[src/rtl/password_lock.sv]
// Serial-entry password lock with failed-attempt lockout.
// Inputs are synchronised and edge-detected in the clk domain.
module password_lock #(
    parameter int                PW_LEN         = 16,
    parameter logic [PW_LEN-1:0] GOOD_PASSWORD  = 16'h39C3,
    parameter int                MAX_FAILS      = 3,
    parameter int                LOCKOUT_CYCLES = 1024,
    parameter int                BLINK_BIT      = 22
) (
    input  logic clk,
    input  logic rst,
    input  logic shift,
    input  logic d,
    input  logic commit,
    output logic led_ok,
    output logic led_blink,
    output logic led_last,
    output logic led_locked
);

    localparam int CNT_W = $clog2(PW_LEN + 1);
    localparam int LT_W  = (LOCKOUT_CYCLES > 1) ? $clog2(LOCKOUT_CYCLES) : 1;

    localparam logic [CNT_W-1:0] CNT_FULL = CNT_W'(PW_LEN);
    localparam logic [LT_W-1:0]  LT_LOAD  = LT_W'(LOCKOUT_CYCLES - 1);
    localparam logic [4:0]       FAIL_MAX = 5'(MAX_FAILS);

    typedef enum logic [1:0] {
        ENTRY    = 2'd0,
        UNLOCKED = 2'd1,
        LOCKED   = 2'd2
    } state_t;

    state_t              state;
    logic [PW_LEN-1:0]   sr;
    logic [CNT_W-1:0]    bit_cnt;
    logic [3:0]          fails;
    logic [LT_W-1:0]     lock_timer;
    logic [BLINK_BIT:0]  blink_cnt;

    // s1 = [0], s2 = [1], s3 = [2]; d only needs the two-flop level
    logic [2:0] shift_q;
    logic [2:0] commit_q;
    logic [1:0] d_q;

    logic       shift_ev;
    logic       commit_ev;
    logic       bit_in;
    logic       pass;
    logic [4:0] fails_inc;

    assign shift_ev  = shift_q[1] & ~shift_q[2];
    assign commit_ev = commit_q[1] & ~commit_q[2];
    assign bit_in    = d_q[1];
    assign pass      = (bit_cnt == CNT_FULL) && (sr == GOOD_PASSWORD);
    assign fails_inc = {1'b0, fails} + 5'd1;

    // Synchronise the asynchronous buttons and data bit
    always_ff @(posedge clk) begin
        if (rst) begin
            shift_q  <= '0;
            commit_q <= '0;
            d_q      <= '0;
        end else begin
            shift_q  <= {shift_q[1:0], shift};
            commit_q <= {commit_q[1:0], commit};
            d_q      <= {d_q[0], d};
        end
    end

    // Lock state machine, entry shift register and attempt tracking
    always_ff @(posedge clk) begin
        if (rst) begin
            state      <= ENTRY;
            sr         <= '0;
            bit_cnt    <= '0;
            fails      <= '0;
            lock_timer <= '0;
            blink_cnt  <= '0;
            led_last   <= 1'b0;
        end else begin
            blink_cnt <= blink_cnt + 1'b1;
            case (state)
                ENTRY: begin
                    if (commit_ev) begin
                        sr      <= '0;
                        bit_cnt <= '0;
                        if (pass) begin
                            state <= UNLOCKED;
                            fails <= '0;
                        end else if (fails_inc < FAIL_MAX) begin
                            fails <= fails + 1'b1;
                        end else begin
                            state      <= LOCKED;
                            lock_timer <= LT_LOAD;
                            fails      <= '0;
                        end
                    end else if (shift_ev) begin
                        sr       <= (sr << 1) | PW_LEN'(bit_in);
                        led_last <= bit_in;
                        if (bit_cnt != CNT_FULL) begin
                            bit_cnt <= bit_cnt + 1'b1;
                        end
                    end
                end
                UNLOCKED: begin
                    if (commit_ev) begin
                        state   <= ENTRY;
                        sr      <= '0;
                        bit_cnt <= '0;
                        fails   <= '0;
                    end
                end
                LOCKED: begin
                    if (lock_timer == '0) begin
                        state <= ENTRY;
                    end else begin
                        lock_timer <= lock_timer - 1'b1;
                    end
                end
                default: begin
                    state <= ENTRY;
                end
            endcase
        end
    end

    assign led_ok     = (state == UNLOCKED);
    assign led_locked = (state == LOCKED);
    assign led_blink  = led_ok & blink_cnt[BLINK_BIT];

endmodule

[config.mk]
export PLATFORM = asap7
export DESIGN_NAME = password_lock
export DESIGN_NICKNAME = d
export VERILOG_FILES = /design/src/rtl/password_lock.sv
export SDC_FILE = /design/constraint.sdc
export NUM_CORES = 1
export LEC_CHECK = 0
export BUFFER_PORTS_ARGS = -buffer_cell BUFx2_ASAP7_75t_R
export CAP_MARGIN = 20
export CORE_UTILIZATION = 25
export CORNER = BC
export DETAILED_ROUTE_END_ITERATION = 7
export GPL_TIMING_DRIVEN = 0
export MAX_ROUTING_LAYER = M5
export PLACE_DENSITY_LB_ADDON = 0.2
export SLEW_MARGIN = 0
export SYNTH_ARGS = -nofsm -noshare
export SYNTH_HDL_FRONTEND = slang
export SYNTH_SLANG_ARGS = --single-unit
[constraint.sdc]
# times in ps, capacitances in fF
create_clock -name clk -period 270 [get_ports clk]
set_input_delay 13.5 -clock clk [delete_from_list [all_inputs] [get_ports clk]]
set_output_delay 13.5 -clock clk [all_outputs]
set_load 3 [all_outputs]
Word level (Yosys, flattened, before mapping)
Cells that the tools add are included.
{ "op_classes": {"mux": 25, "bitwise_logic": 7, "eq_ne": 14, "magnitude_cmp": 1, "reduce_logical": 11, "n_addsub": 5} }
{ "ops": {"columns": ["operator", "count"], "rows": [
  ["2-to-1 mux 16 bit", 3],
  ["2-to-1 mux 10 bit", 4],
  ["one-hot mux 16 bit (2 select lines)", 1],
  ["adder 23 x 1 -> 23 bit, second input constant", 1],
  ["2-to-1 mux 5 bit", 4],
  ["one-hot mux 10 bit (2 select lines)", 1],
  ["equality test 16 x 14 -> 1 bit, second input constant", 1],
  ["2-to-1 mux 4 bit", 4],
  ["bitwise OR 16 x 1 -> 16 bit", 1],
  ["zero test 10 bit", 1],
  ["2-to-1 mux 2 bit", 5],
  ["one-hot mux 5 bit (2 select lines)", 1],
  ["subtractor 10 x 1 -> 10 bit, second input constant", 1],
  ["!= test 3 bit, second input constant", 3],
  ["AND reduction 3 bit", 3],
  ["!= test 2 bit, second input constant", 4],
  ["one-hot mux 4 bit (2 select lines)", 1],
  ["AND reduction 4 bit", 2],
  ["one-hot mux 2 bit (3 select lines)", 1],
  ["adder 4 x 1 -> 5 bit, second input constant", 1],
  ["adder 5 x 1 -> 5 bit, second input constant", 1],
  ["equality test 5 bit, second input constant", 1],
  ["less-than comparator 5 x 2 -> 1 bit, second input constant", 1],
  ["!= test 5 bit, second input constant", 1],
  ["other kinds (10)", 16]
]} }
{ "word_totals": {"input_bits": 5, "elab_cells": 73, "register_bits": 69, "output_inout_bits": 4} }

Longest topological paths before layout
Gate-level depths: netlist of the first run.
{ "logic_depth": {"depth_word": 6, "depth_mapped": 8} }

Worst setup path before layout of the first run
No wires, ideal clock.
{ "synth_path": {"kind": "register to register", "start": "register blink_cnt[0]", "end": "register blink_cnt[17]", "arrival_time_ps": 211.0, "slack_ps": 44.0, "stages_incl_launch_ff": 6, "path_cell_list": "DFFHQNx1 > OR5x2 > OR5x2 > OR4x2 > XOR2x2 > AND2x2"} }
{ "synth_via": {"elab_chain_len": 1} }
{ "synth_rtl": {"columns": ["element", "line_no", "text"], "rows": [
  ["start: declaration", "39", "logic [BLINK_BIT:0] blink_cnt;"],
  ["start signal: assignment", "82", "blink_cnt <= blink_cnt + 1'b1;"],
  ["adder 23 x 1 -> 23 bit", "82", null]
]} }
No other way between the ends.
A chain may end at the register's enable or synchronous reset.

Final worst setup path of the first run
Same ends and word-level chain as after synthesis.

==> results of run 1 <==
## power by group
| part | switching [W] | internal [W] |
|---|---|---|
| Sequential | 0.00000398 | 0.000377 |
| Clock | 0.000158 | 0.000167 |
| Combinational | 0.0000233 | 0.0000163 |
| Total | 0.000186 | 0.000561 |
## state kept, by name (all words and copies together) (netlist names)
register,flops
bit_cnt,5
blink_cnt,23
commit_q,3
d_q,2
fails,2
led_last,1
lock_timer,10
shift_q,3
sr,16
state,2
## cells in the final DEF (no fill, tap or decap), types with 2 or more instances in the layout
cell / Yosys / final
DFFHQNx1_ASAP7_75t_R: 67 / 67
BUFx2_ASAP7_75t_R: 19 / 36
OR3x1_ASAP7_75t_R: 36 / 36
INVx1_ASAP7_75t_R: 25 / 25
AOI21x1_ASAP7_75t_R: 25 / 25
AND2x2_ASAP7_75t_R: 17 / 17
AND3x1_ASAP7_75t_R: 17 / 17
AO21x1_ASAP7_75t_R: 17 / 17
NOR2x1_ASAP7_75t_R: 15 / 15
NAND2x1_ASAP7_75t_R: 13 / 13
AND4x1_ASAP7_75t_R: 11 / 11
OAI21x1_ASAP7_75t_R: 10 / 10
OR2x2_ASAP7_75t_R: 9 / 9
BUFx4_ASAP7_75t_R: 0 / 9
OA211x2_ASAP7_75t_R: 8 / 8
AND5x1_ASAP7_75t_R: 6 / 6
AOI211x1_ASAP7_75t_R: 6 / 6
XOR2x2_ASAP7_75t_R: 5 / 5
OR4x1_ASAP7_75t_R: 3 / 3
OA22x2_ASAP7_75t_R: 2 / 2
AO32x1_ASAP7_75t_R: 2 / 2
OR5x2_ASAP7_75t_R: 2 / 2
OR5x1_ASAP7_75t_R: 2 / 2
XNOR2x2_ASAP7_75t_R: 2 / 2
OA21x2_ASAP7_75t_R: 2 / 2
OR3x4_ASAP7_75t_R: 2 / 2
OR2x4_ASAP7_75t_R: 2 / 2
INVx3_ASAP7_75t_R: 0 / 2
## worst paths after layout
check	start	to	slack [ps]	cells after the start
worst min register to register	commit_q[0]	commit_q[1]	31	1
worst min-delay path	rst	blink_cnt[11]	4	4
worst max-delay path	blink_cnt[0]	blink_cnt[17]	39	5
worst max register to register	blink_cnt[0]	blink_cnt[17]	39	5
## through the flow
stage / total power [W] / cell area (µm²)
floorplan: 0.000426 / 45.2
global placement: 0.000433 / 48.6
detailed placement: 0.000433 / 48.6
CTS: 0.000754 / 51.5
global route: 0.000767 / 51.5
finish: 0.000746 / 51.5
## synth_stat cells
cell type	n	area share
DFFHQNx1_ASAP7_75t_R	67	0.43
OR3x1_ASAP7_75t_R	36	0.070
AOI21x1_ASAP7_75t_R	25	0.065
INVx1_ASAP7_75t_R	25	0.024
BUFx2_ASAP7_75t_R	19	0.031
AND2x2_ASAP7_75t_R	17	0.033
AND3x1_ASAP7_75t_R	17	0.033
AO21x1_ASAP7_75t_R	17	0.033
NOR2x1_ASAP7_75t_R	15	0.029
NAND2x1_ASAP7_75t_R	13	0.025
AND4x1_ASAP7_75t_R	11	0.025
OAI21x1_ASAP7_75t_R	10	0.026
OR2x2_ASAP7_75t_R	9	0.017
OA211x2_ASAP7_75t_R	8	0.021
AND5x1_ASAP7_75t_R	6	0.015
AOI211x1_ASAP7_75t_R	6	0.023
XOR2x2_ASAP7_75t_R	5	0.018
OR4x1_ASAP7_75t_R	3	0.0068
AO32x1_ASAP7_75t_R	2	0.0052
OA21x2_ASAP7_75t_R	2	0.0045
OA22x2_ASAP7_75t_R	2	0.0065
OR2x4_ASAP7_75t_R	2	0.0052
OR3x4_ASAP7_75t_R	2	0.0058
OR5x1_ASAP7_75t_R	2	0.0052
OR5x2_ASAP7_75t_R	2	0.0058
XNOR2x2_ASAP7_75t_R	2	0.0071
AND3x2_ASAP7_75t_R	1	0.0023
AO221x1_ASAP7_75t_R	1	0.0032
AO31x2_ASAP7_75t_R	1	0.0052
AOI221x1_ASAP7_75t_R	1	0.0045
BUFx6f_ASAP7_75t_R	1	0.0032
NOR3x1_ASAP7_75t_R	1	0.0036
OAI22x1_ASAP7_75t_R	1	0.0032
OR4x2_ASAP7_75t_R	1	0.0026
## cell families (layout without fill, tap and decap cells)
group	after synthesis	after routing	synth area share
and+or+nand+nor	138	138	0.285
AOI/OAI and AO/OA	76	76	0.200
DFF	67	67	0.433
buffers and inverters	45	78	0.0581
xor gates and xnor gates	7	7	0.0249
## layer usage
layer | up-vias | wire length (µm) | track usage
M3 | 86 | 366 | 0.0779
M1 | 1232 | - | -
M4 | 13 | 49 | 0.0231
M2 | 1610 | 366 | 0.0979
M7 | - | 0 | -
M5 | 0 | 14 | 0.0119
M6 | 0 | 0 | -
## final cells by class
class | instances | share of cell area
multi-input combinational | 221 | 0.446
sequential | 67 | 0.379
buffer | 20 | 0.0297
inverter | 25 | 0.0212
clock buffer | 11 | 0.0308
tap | 98 | 0.0555
clock inverter | 5 | 0.0133
timing repair buffer | 17 | 0.0241
## worst max-delay path: stages, from the launching register on
cell,delay [ps]
DFFHQNx1_ASAP7_75t_R,49
OR5x2_ASAP7_75t_R,46
OR5x2_ASAP7_75t_R,49
OR4x2_ASAP7_75t_R,39
XOR2x2_ASAP7_75t_R,26
AND2x2_ASAP7_75t_R,14
==> reports/metrics.cfg, run 1 <==
[yosys]
synth.yosys.seq_area_share = 0.433
syn_nets = 338
yosys.cell_types.count = 34
synth.ff_latch_count = 67
synthesis.area_per_instance_um2 = 0.136
synthesis.instances = 333
syn-cell-area_um2 = 45.2
number_of_warnings_reported_in_the_yosys_synthesis_log = 1

[route]
detailedRoute.firstPassIterationCount = 4
wl_per_cell_um = 1.72
via_count = 2941
detail-route-antenna-nets = 0
totalWireLength_um = 796
drc = 0
vias_per_cell = 6.34
number_of_drc_violations_after_detailed_routing_iteration_0 = 78

[cells_and_area]
drive_gt1_frac = 0.292
fin_cells = 464
seq_area_um2 = 19.5
multi_input_logic_area_um2 = 23.0
nets = 366
syn2layout_area_growth_pct = 14.1
post-route-util = 0.291
num_antenna_cells = 0
nFillCells = 792

[critical_path]
critical_path.startpoint_type = flip-flop
worstSetupEndpointType = flip-flop
crit_fanout = 7
cp.required_ps = 311
cp_data_arrival_time_ps = 272
worstSetupPathType = reg -> reg

[power_and_ir_drop]
power.density_nw_per_um2 = 14500
total_leakage_power_nw = 30.8
irDropWorstVdd_uv = 3630

[timing]
grt_setup_unrepaired = false
final.setup.tns_ps = 0
min_period_over_period = 0.856
min_period_ps = 231
layout_setup_ws_ps = 38.9
setup-violations-final = 0
worst_pin_slew_ps = 65.1
holdWs_ps = 4.14
drv_slew = 0
fin_skew_ps = 3.28
slew_headroom = 0.796
fmax_mhz = 4330
finalHoldViolations = 0

[global_routing]
grt_max_degree = 14
grt_remaining_overflow = 0
first_global_vias = 2807
grt.total_usage = 0.0558
grt_first_pass_wirelength_um = 1300

[floorplanning]
rows = 49
floorplan.initialDensity = 0.255
core_area_um2 = 177
ios = 9
die_h_um = 15.4
die_x_um = 15.4
dieArea_um2 = 238

[clocking]
post_cts_sizing_count = 0
worstSkewPairLatency_ps = 48
cts_hold_repair.buffers = 9
worst_setup_hold_path_clk_slew_ps = 18
post_cts.repair.setup_buffers = 0
clock_tree.htree_level_count = 3
ctsLongestPathBuffers = 2
num_cts_buffers = 9
clock-root-buffer = BUFx4_ASAP7_75t_R
cts_tree = done
clock_tree_sinks = 67

[flow_run]
max-cap-violations = 0

[placed_design]
routabilityCongestion = 0.556
detailed_placement_wirelength_estimate_um = 546
inst_count_dp = 439
numPortBuffers = 8
dpl_worst_slack_ps = 34.5

[status]
run_status = finished clean

[hold_path]
hp-class = in -> reg

Power figures use the tool's default switching activity.
==> inputs of run 2 (changes only) <==
--- a/config.mk
+++ b/config.mk
@@ -12,7 +12,7 @@
 export DETAILED_ROUTE_END_ITERATION = 7
 export GPL_TIMING_DRIVEN = 0
 export MAX_ROUTING_LAYER = M5
-export PLACE_DENSITY_LB_ADDON = 0.2
+export PLACE_DENSITY = 0.47
 export SLEW_MARGIN = 0
 export SYNTH_ARGS = -nofsm -noshare
 export SYNTH_HDL_FRONTEND = slang
==> reports/metrics.cfg, run 2 (synthesized netlist as in run 1, its figures left out) <==
[critical_path]
crit_fanout = 7
crit_family = simple AND/OR/NAND/NOR gates
slowest_stage_cell_cp = OR5x2_ASAP7_75t_R
timing.critical_path.to = blink_cnt[17]
crit_path_cell_trace = OR5x2 > OR5x2 > OR4x2 > XOR2x2 > AND2x2
cp.required_ps = 310
total_buffers_and_inverters_traversed_by_the_critical_path = 0
critical_path.startpoint = blink_cnt[1]
worst-r2r-cell-count = 5
crit-reg2reg-capture = blink_cnt[17]
cp_data_arrival_time_ps = 272
rrSetupSlack_ps = 39
worstSetupPathType = reg -> reg
critical_path.startpoint_type = flip-flop
worstSetupEndpointType = flip-flop
critical_path.most_common_cell = OR5x2_ASAP7_75t_R
critical_path_depth = 5
worst_r2r_startpoint = blink_cnt[1]
max_stage_delay_ps = 49

[clocking]
cts_tree = done
num_cts_buffers = 9
clock_tree.htree_level_count = 3
worst_setup_hold_path_clk_slew_ps = 18
post_cts_sizing_count = 0
worstSkewPairLatency_ps = 48
clock_tree_sinks = 67
clock-root-buffer = BUFx4_ASAP7_75t_R
ctsLongestPathBuffers = 2

[status]
run_status = finished clean

[cells_and_area]
drive_gt1_frac = 0.292
seq_area_um2 = 19.5
multi_input_logic_area_um2 = 23.0
biggestRegsByFlops = blink_cnt x23, sr x16, lock_timer x10
post-route-util = 0.290
largest_reg_flops = 23
nFillCells = 777
syn2layout_area_growth_pct = 13.9
nets = 366
largest_register = blink_cnt
num_antenna_cells = 0
layout.cells.most_common_list = 67 x DFFHQNx1_ASAP7_75t_R, 37 x BUFx2_ASAP7_75t_R, 36 x OR3x1_ASAP7_75t_R
layout.cells.most_common = DFFHQNx1_ASAP7_75t_R

[route]
detailedRoute.firstPassIterationCount = 3
wl_m2_um = 370
wl_per_cell_um = 1.67
detailroute.wirelength.m3_um = 351
wl_m4_um = 42
totalWireLength_um = 776
drc = 0
vias_per_cell = 6.17
via_count = 2865
number_of_drc_violations_after_detailed_routing_iteration_0 = 68
detail-route-antenna-nets = 0

[placed_design]
detailed_placement_wirelength_estimate_um = 544
numPortBuffers = 8
routabilityCongestion = 0.547

[timing]
grt_setup_unrepaired = false
fin_skew_ps = 2.97
drv_slew = 0
final.setup.tns_ps = 0
min_period_over_period = 0.857
setup-violations-final = 0
min_period_ps = 231
worst_pin_slew_ps = 63.4
finalHoldViolations = 0
fmax_mhz = 4320
slew_headroom = 0.802

[floorplanning]
rows = 49
ios = 9
dieArea_um2 = 238
die_x_um = 15.4
core_area_um2 = 177
floorplan.initialDensity = 0.255
die_h_um = 15.4

[flow_run]
max-cap-violations = 0

[power_and_ir_drop]
irDropWorstVdd_uv = 3870
power.density_nw_per_um2 = 14800
total_leakage_power_nw = 30.9

[global_routing]
grt_first_pass_wirelength_um = 1280
first_global_vias = 2709
grt_remaining_overflow = 0
grt.total_usage = 0.0549
grt_max_degree = 13

[hold_path]
hp-class = in -> reg

## run 2: report_power, final
part	internal [W]	switching, W	total [W]
sequential	0.000378	0.00000400	0.000382
combinational	0.0000162	0.0000231	0.0000394
clock	0.000191	0.000149	0.000340
## run 2: layout make-up
class                           instances  share of cell area
Inverter                               25              0.0213
Tap cell                               98              0.0556
Clock inverter                          3             0.00567
Clock buffer                           13              0.0368
Buffer                                 20              0.0298
Sequential cell                        67               0.380
Timing Repair Buffer                   17              0.0241
Multi-Input combinational cell        221               0.447
## run 2: per-layer routing
layer	track usage	vias up	part of all wire
M6	-	0	0
M3	0.0736	70	0.45
M5	0.0117	0	0.017
M4	0.0231	12	0.054
M7	-	-	0
M1	-	1232	-
M2	0.0996	1551	0.48
## run 2: repair_timing
item                                   in CTS  in global routing
hold buffers                                9                  0
endpoints found under the hold margin       3                  0
setup buffers                               0                  0
## run 2: worst min-delay path by stage
| stage | start | endpoint | slack [ps] | cells past startpoint |
|---|---|---|---|---|
| after detailed placement | commit | commit_q[0] | 27 | 2 |
| after global routing | rst | blink_cnt[3] | 3 | 4 |
| after floorplan | commit | commit_q[0] | 16 | 1 |
| final | rst | blink_cnt[12] | 6 | 4 |
| after global placement | d | d_q[0] | 28 | 2 |
| after CTS | rst | lock_timer[5] | 3 | 4 |
## run 2: stage by stage
step	total power (W)	setup WS (ps)	hold WS [ps]	area [µm²]	cells
global placement	0.000433	34.4	27.6	48.6	439
global route	0.000784	32.9	3.35	51.4	464
detailed placement	0.000433	34.3	27.5	48.6	439
CTS	0.000769	37.4	3.32	51.4	464
floorplan	0.000426	44.0	15.7	45.2	333
finish	0.000761	38.7	5.72	51.4	464
## run 2: worst register-to-register path, stage by stage (launching register included)
cell and delay, ps:
DFFHQNx1_ASAP7_75t_R 48, OR5x2_ASAP7_75t_R 47, OR5x2_ASAP7_75t_R 50, OR4x2_ASAP7_75t_R 40
XOR2x2_ASAP7_75t_R 26, AND2x2_ASAP7_75t_R 14
==> inputs of run 3 (changes only) <==
--- a/config.mk
+++ b/config.mk
@@ -7,12 +7,14 @@
 export LEC_CHECK = 0
 export BUFFER_PORTS_ARGS = -buffer_cell BUFx2_ASAP7_75t_R
 export CAP_MARGIN = 20
+export CELL_PAD_IN_SITES_DETAIL_PLACEMENT = 1
+export CELL_PAD_IN_SITES_GLOBAL_PLACEMENT = 2
 export CORE_UTILIZATION = 25
 export CORNER = BC
 export DETAILED_ROUTE_END_ITERATION = 7
 export GPL_TIMING_DRIVEN = 0
 export MAX_ROUTING_LAYER = M5
-export PLACE_DENSITY = 0.47
+export PLACE_DENSITY = 0.62
 export SLEW_MARGIN = 0
 export SYNTH_ARGS = -nofsm -noshare
 export SYNTH_HDL_FRONTEND = slang
==> reports/metrics.cfg, run 3 (synthesized netlist as in run 1, its figures left out) <==
[clocking]
clock_tree_sinks = 67
cts_tree = done
cts_hold_repair.buffers = 9
clock-root-buffer = BUFx4_ASAP7_75t_R
ctsLongestPathBuffers = 2
post_cts_sizing_count = 0
post_cts.repair.setup_buffers = 0
clock_tree.htree_level_count = 3
worst_setup_hold_path_clk_slew_ps = 17
worstSkewPairLatency_ps = 46
num_cts_buffers = 9

[global_routing]
grt_first_pass_wirelength_um = 1380
grt.total_usage = 0.0583
first_global_vias = 2953
grt_max_degree = 12
grt_remaining_overflow = 0

[critical_path]
rrSetupSlack_ps = 37
cp.required_ps = 309
crit_fanout = 7
critical_path.most_common_cell = OR5x2_ASAP7_75t_R
crit-reg2reg-capture = blink_cnt[17]
worstSetupEndpointType = flip-flop
worst-r2r-cell-count = 5
max_stage_delay_ps = 49
critical_path.startpoint = blink_cnt[0]
cp_data_arrival_time_ps = 272
worstSetupPathType = reg -> reg
crit_path_cell_trace = OR5x2 > OR5x2 > OR4x2 > XOR2x2 > AND2x2
slowest_stage_cell_cp = OR5x2_ASAP7_75t_R
worst_r2r_startpoint = blink_cnt[0]
critical_path.startpoint_type = flip-flop
timing.critical_path.to = blink_cnt[17]

[route]
via_count = 2918
number_of_drc_violations_after_detailed_routing_iteration_0 = 40
detail-route-antenna-nets = 0
vias_per_cell = 6.30
detailedRoute.firstPassIterationCount = 4
wl_per_cell_um = 1.80
drc = 0
totalWireLength_um = 833

[cells_and_area]
syn2layout_area_growth_pct = 14.9
largest_reg_flops = 23
layout.cells.most_common = DFFHQNx1_ASAP7_75t_R
nets = 366
drive_gt1_frac = 0.290
num_antenna_cells = 0
largest_register = blink_cnt
biggestRegsByFlops = blink_cnt x23, sr x16, lock_timer x10
layout.cells.most_common_list = 67 x DFFHQNx1_ASAP7_75t_R, 36 x BUFx2_ASAP7_75t_R, 36 x OR3x1_ASAP7_75t_R

[timing]
grt_setup_unrepaired = false
holdWs_ps = 5.60
final.setup.tns_ps = 0
fmax_mhz = 4290
min_period_ps = 233
min_period_over_period = 0.863
fin_skew_ps = 2.37
drv_slew = 0
slew_headroom = 0.795
worst_pin_slew_ps = 65.7
setup-violations-final = 0
finalHoldViolations = 0

[flow_run]
max-cap-violations = 0

[floorplanning]
dieArea_um2 = 238
rows = 49
floorplan.initialDensity = 0.255
die_x_um = 15.4
ios = 9
die_h_um = 15.4
core_area_um2 = 177

[power_and_ir_drop]
irDropWorstVdd_uv = 4590
power.density_nw_per_um2 = 15900
total_leakage_power_nw = 31.4

[status]
run_status = finished clean

[placed_design]
detailed_placement_wirelength_estimate_um = 587
numPortBuffers = 8
routabilityCongestion = 0.523

[hold_path]
hp-class = in -> reg

==> run 3: cell types whose count changed in the layout (fill, tap and decap cells not counted) <==
cell / before / now
BUFx2_ASAP7_75t_R: 37 / 36
BUFx12_ASAP7_75t_R: 2 / 3
BUFx24_ASAP7_75t_R: 1 / 2
INVx3_ASAP7_75t_R: 1 / 0
BUFx4f_ASAP7_75t_R: 0 / 1
INVx6_ASAP7_75t_R: 1 / 0
INVx5_ASAP7_75t_R: 1 / 0
==> run 3: routing by layer <==
metal  vias up  wire, µm  GRT usage
M1        1231         -          -
M2        1628       394      0.104
M3          46       396     0.0845
M4          13        23     0.0116
M5           0        18     0.0197
M6           0         0          -
M7           -         0          -
==> run 3: area by class of cell <==
cell class              instances  area, µm²
fillers                       943        125
multi-input cells             221       23.0
inverters                      25       1.09
clock buffers                  15       2.61
well taps                      98       2.86
flip-flops and latches         67       19.5
repair buffers                 17       1.24
plain buffers                  20       1.53
==> run 3: worst max-delay path: cells and delay by family, from the launching register on <==
kind          cells  cell delay [ps]
simple gates      4              148
xor+xnor          1               26
flops             1               49
==> run 3: worst min-delay path by stage <==
stage / start / endpoint / cells past startpoint
final: rst / blink_cnt[4] / 4
after CTS: rst / blink_cnt[6] / 4
after detailed placement: shift / shift_q[0] / 2
after global routing: rst / blink_cnt[2] / 4
after global placement: shift / shift_q[0] / 2
after floorplan: commit / commit_q[0] / 1
==> run 3: metrics by stage <==
stage          power, W   util  cells  setup slack (ps)  area [µm²]
6_report       0.000824  0.293    463              37.1        51.9
5_1_grt        0.000843  0.293    463              29.0        51.9
4_1_cts        0.000832  0.293    463              37.2        51.9
3_5_place_dp   0.000433  0.274    439              35.0        48.6
3_3_place_gp   0.000433  0.274    439              34.9        48.6
2_1_floorplan  0.000426      -    333              44.0        45.2
==> run 3: power breakdown <==
part	leakage, nW	switching (W)	internal (W)
registers	11.0	0.00000399	0.000378
clock network	2.37	0.000141	0.000261
logic	18.1	0.0000234	0.0000163
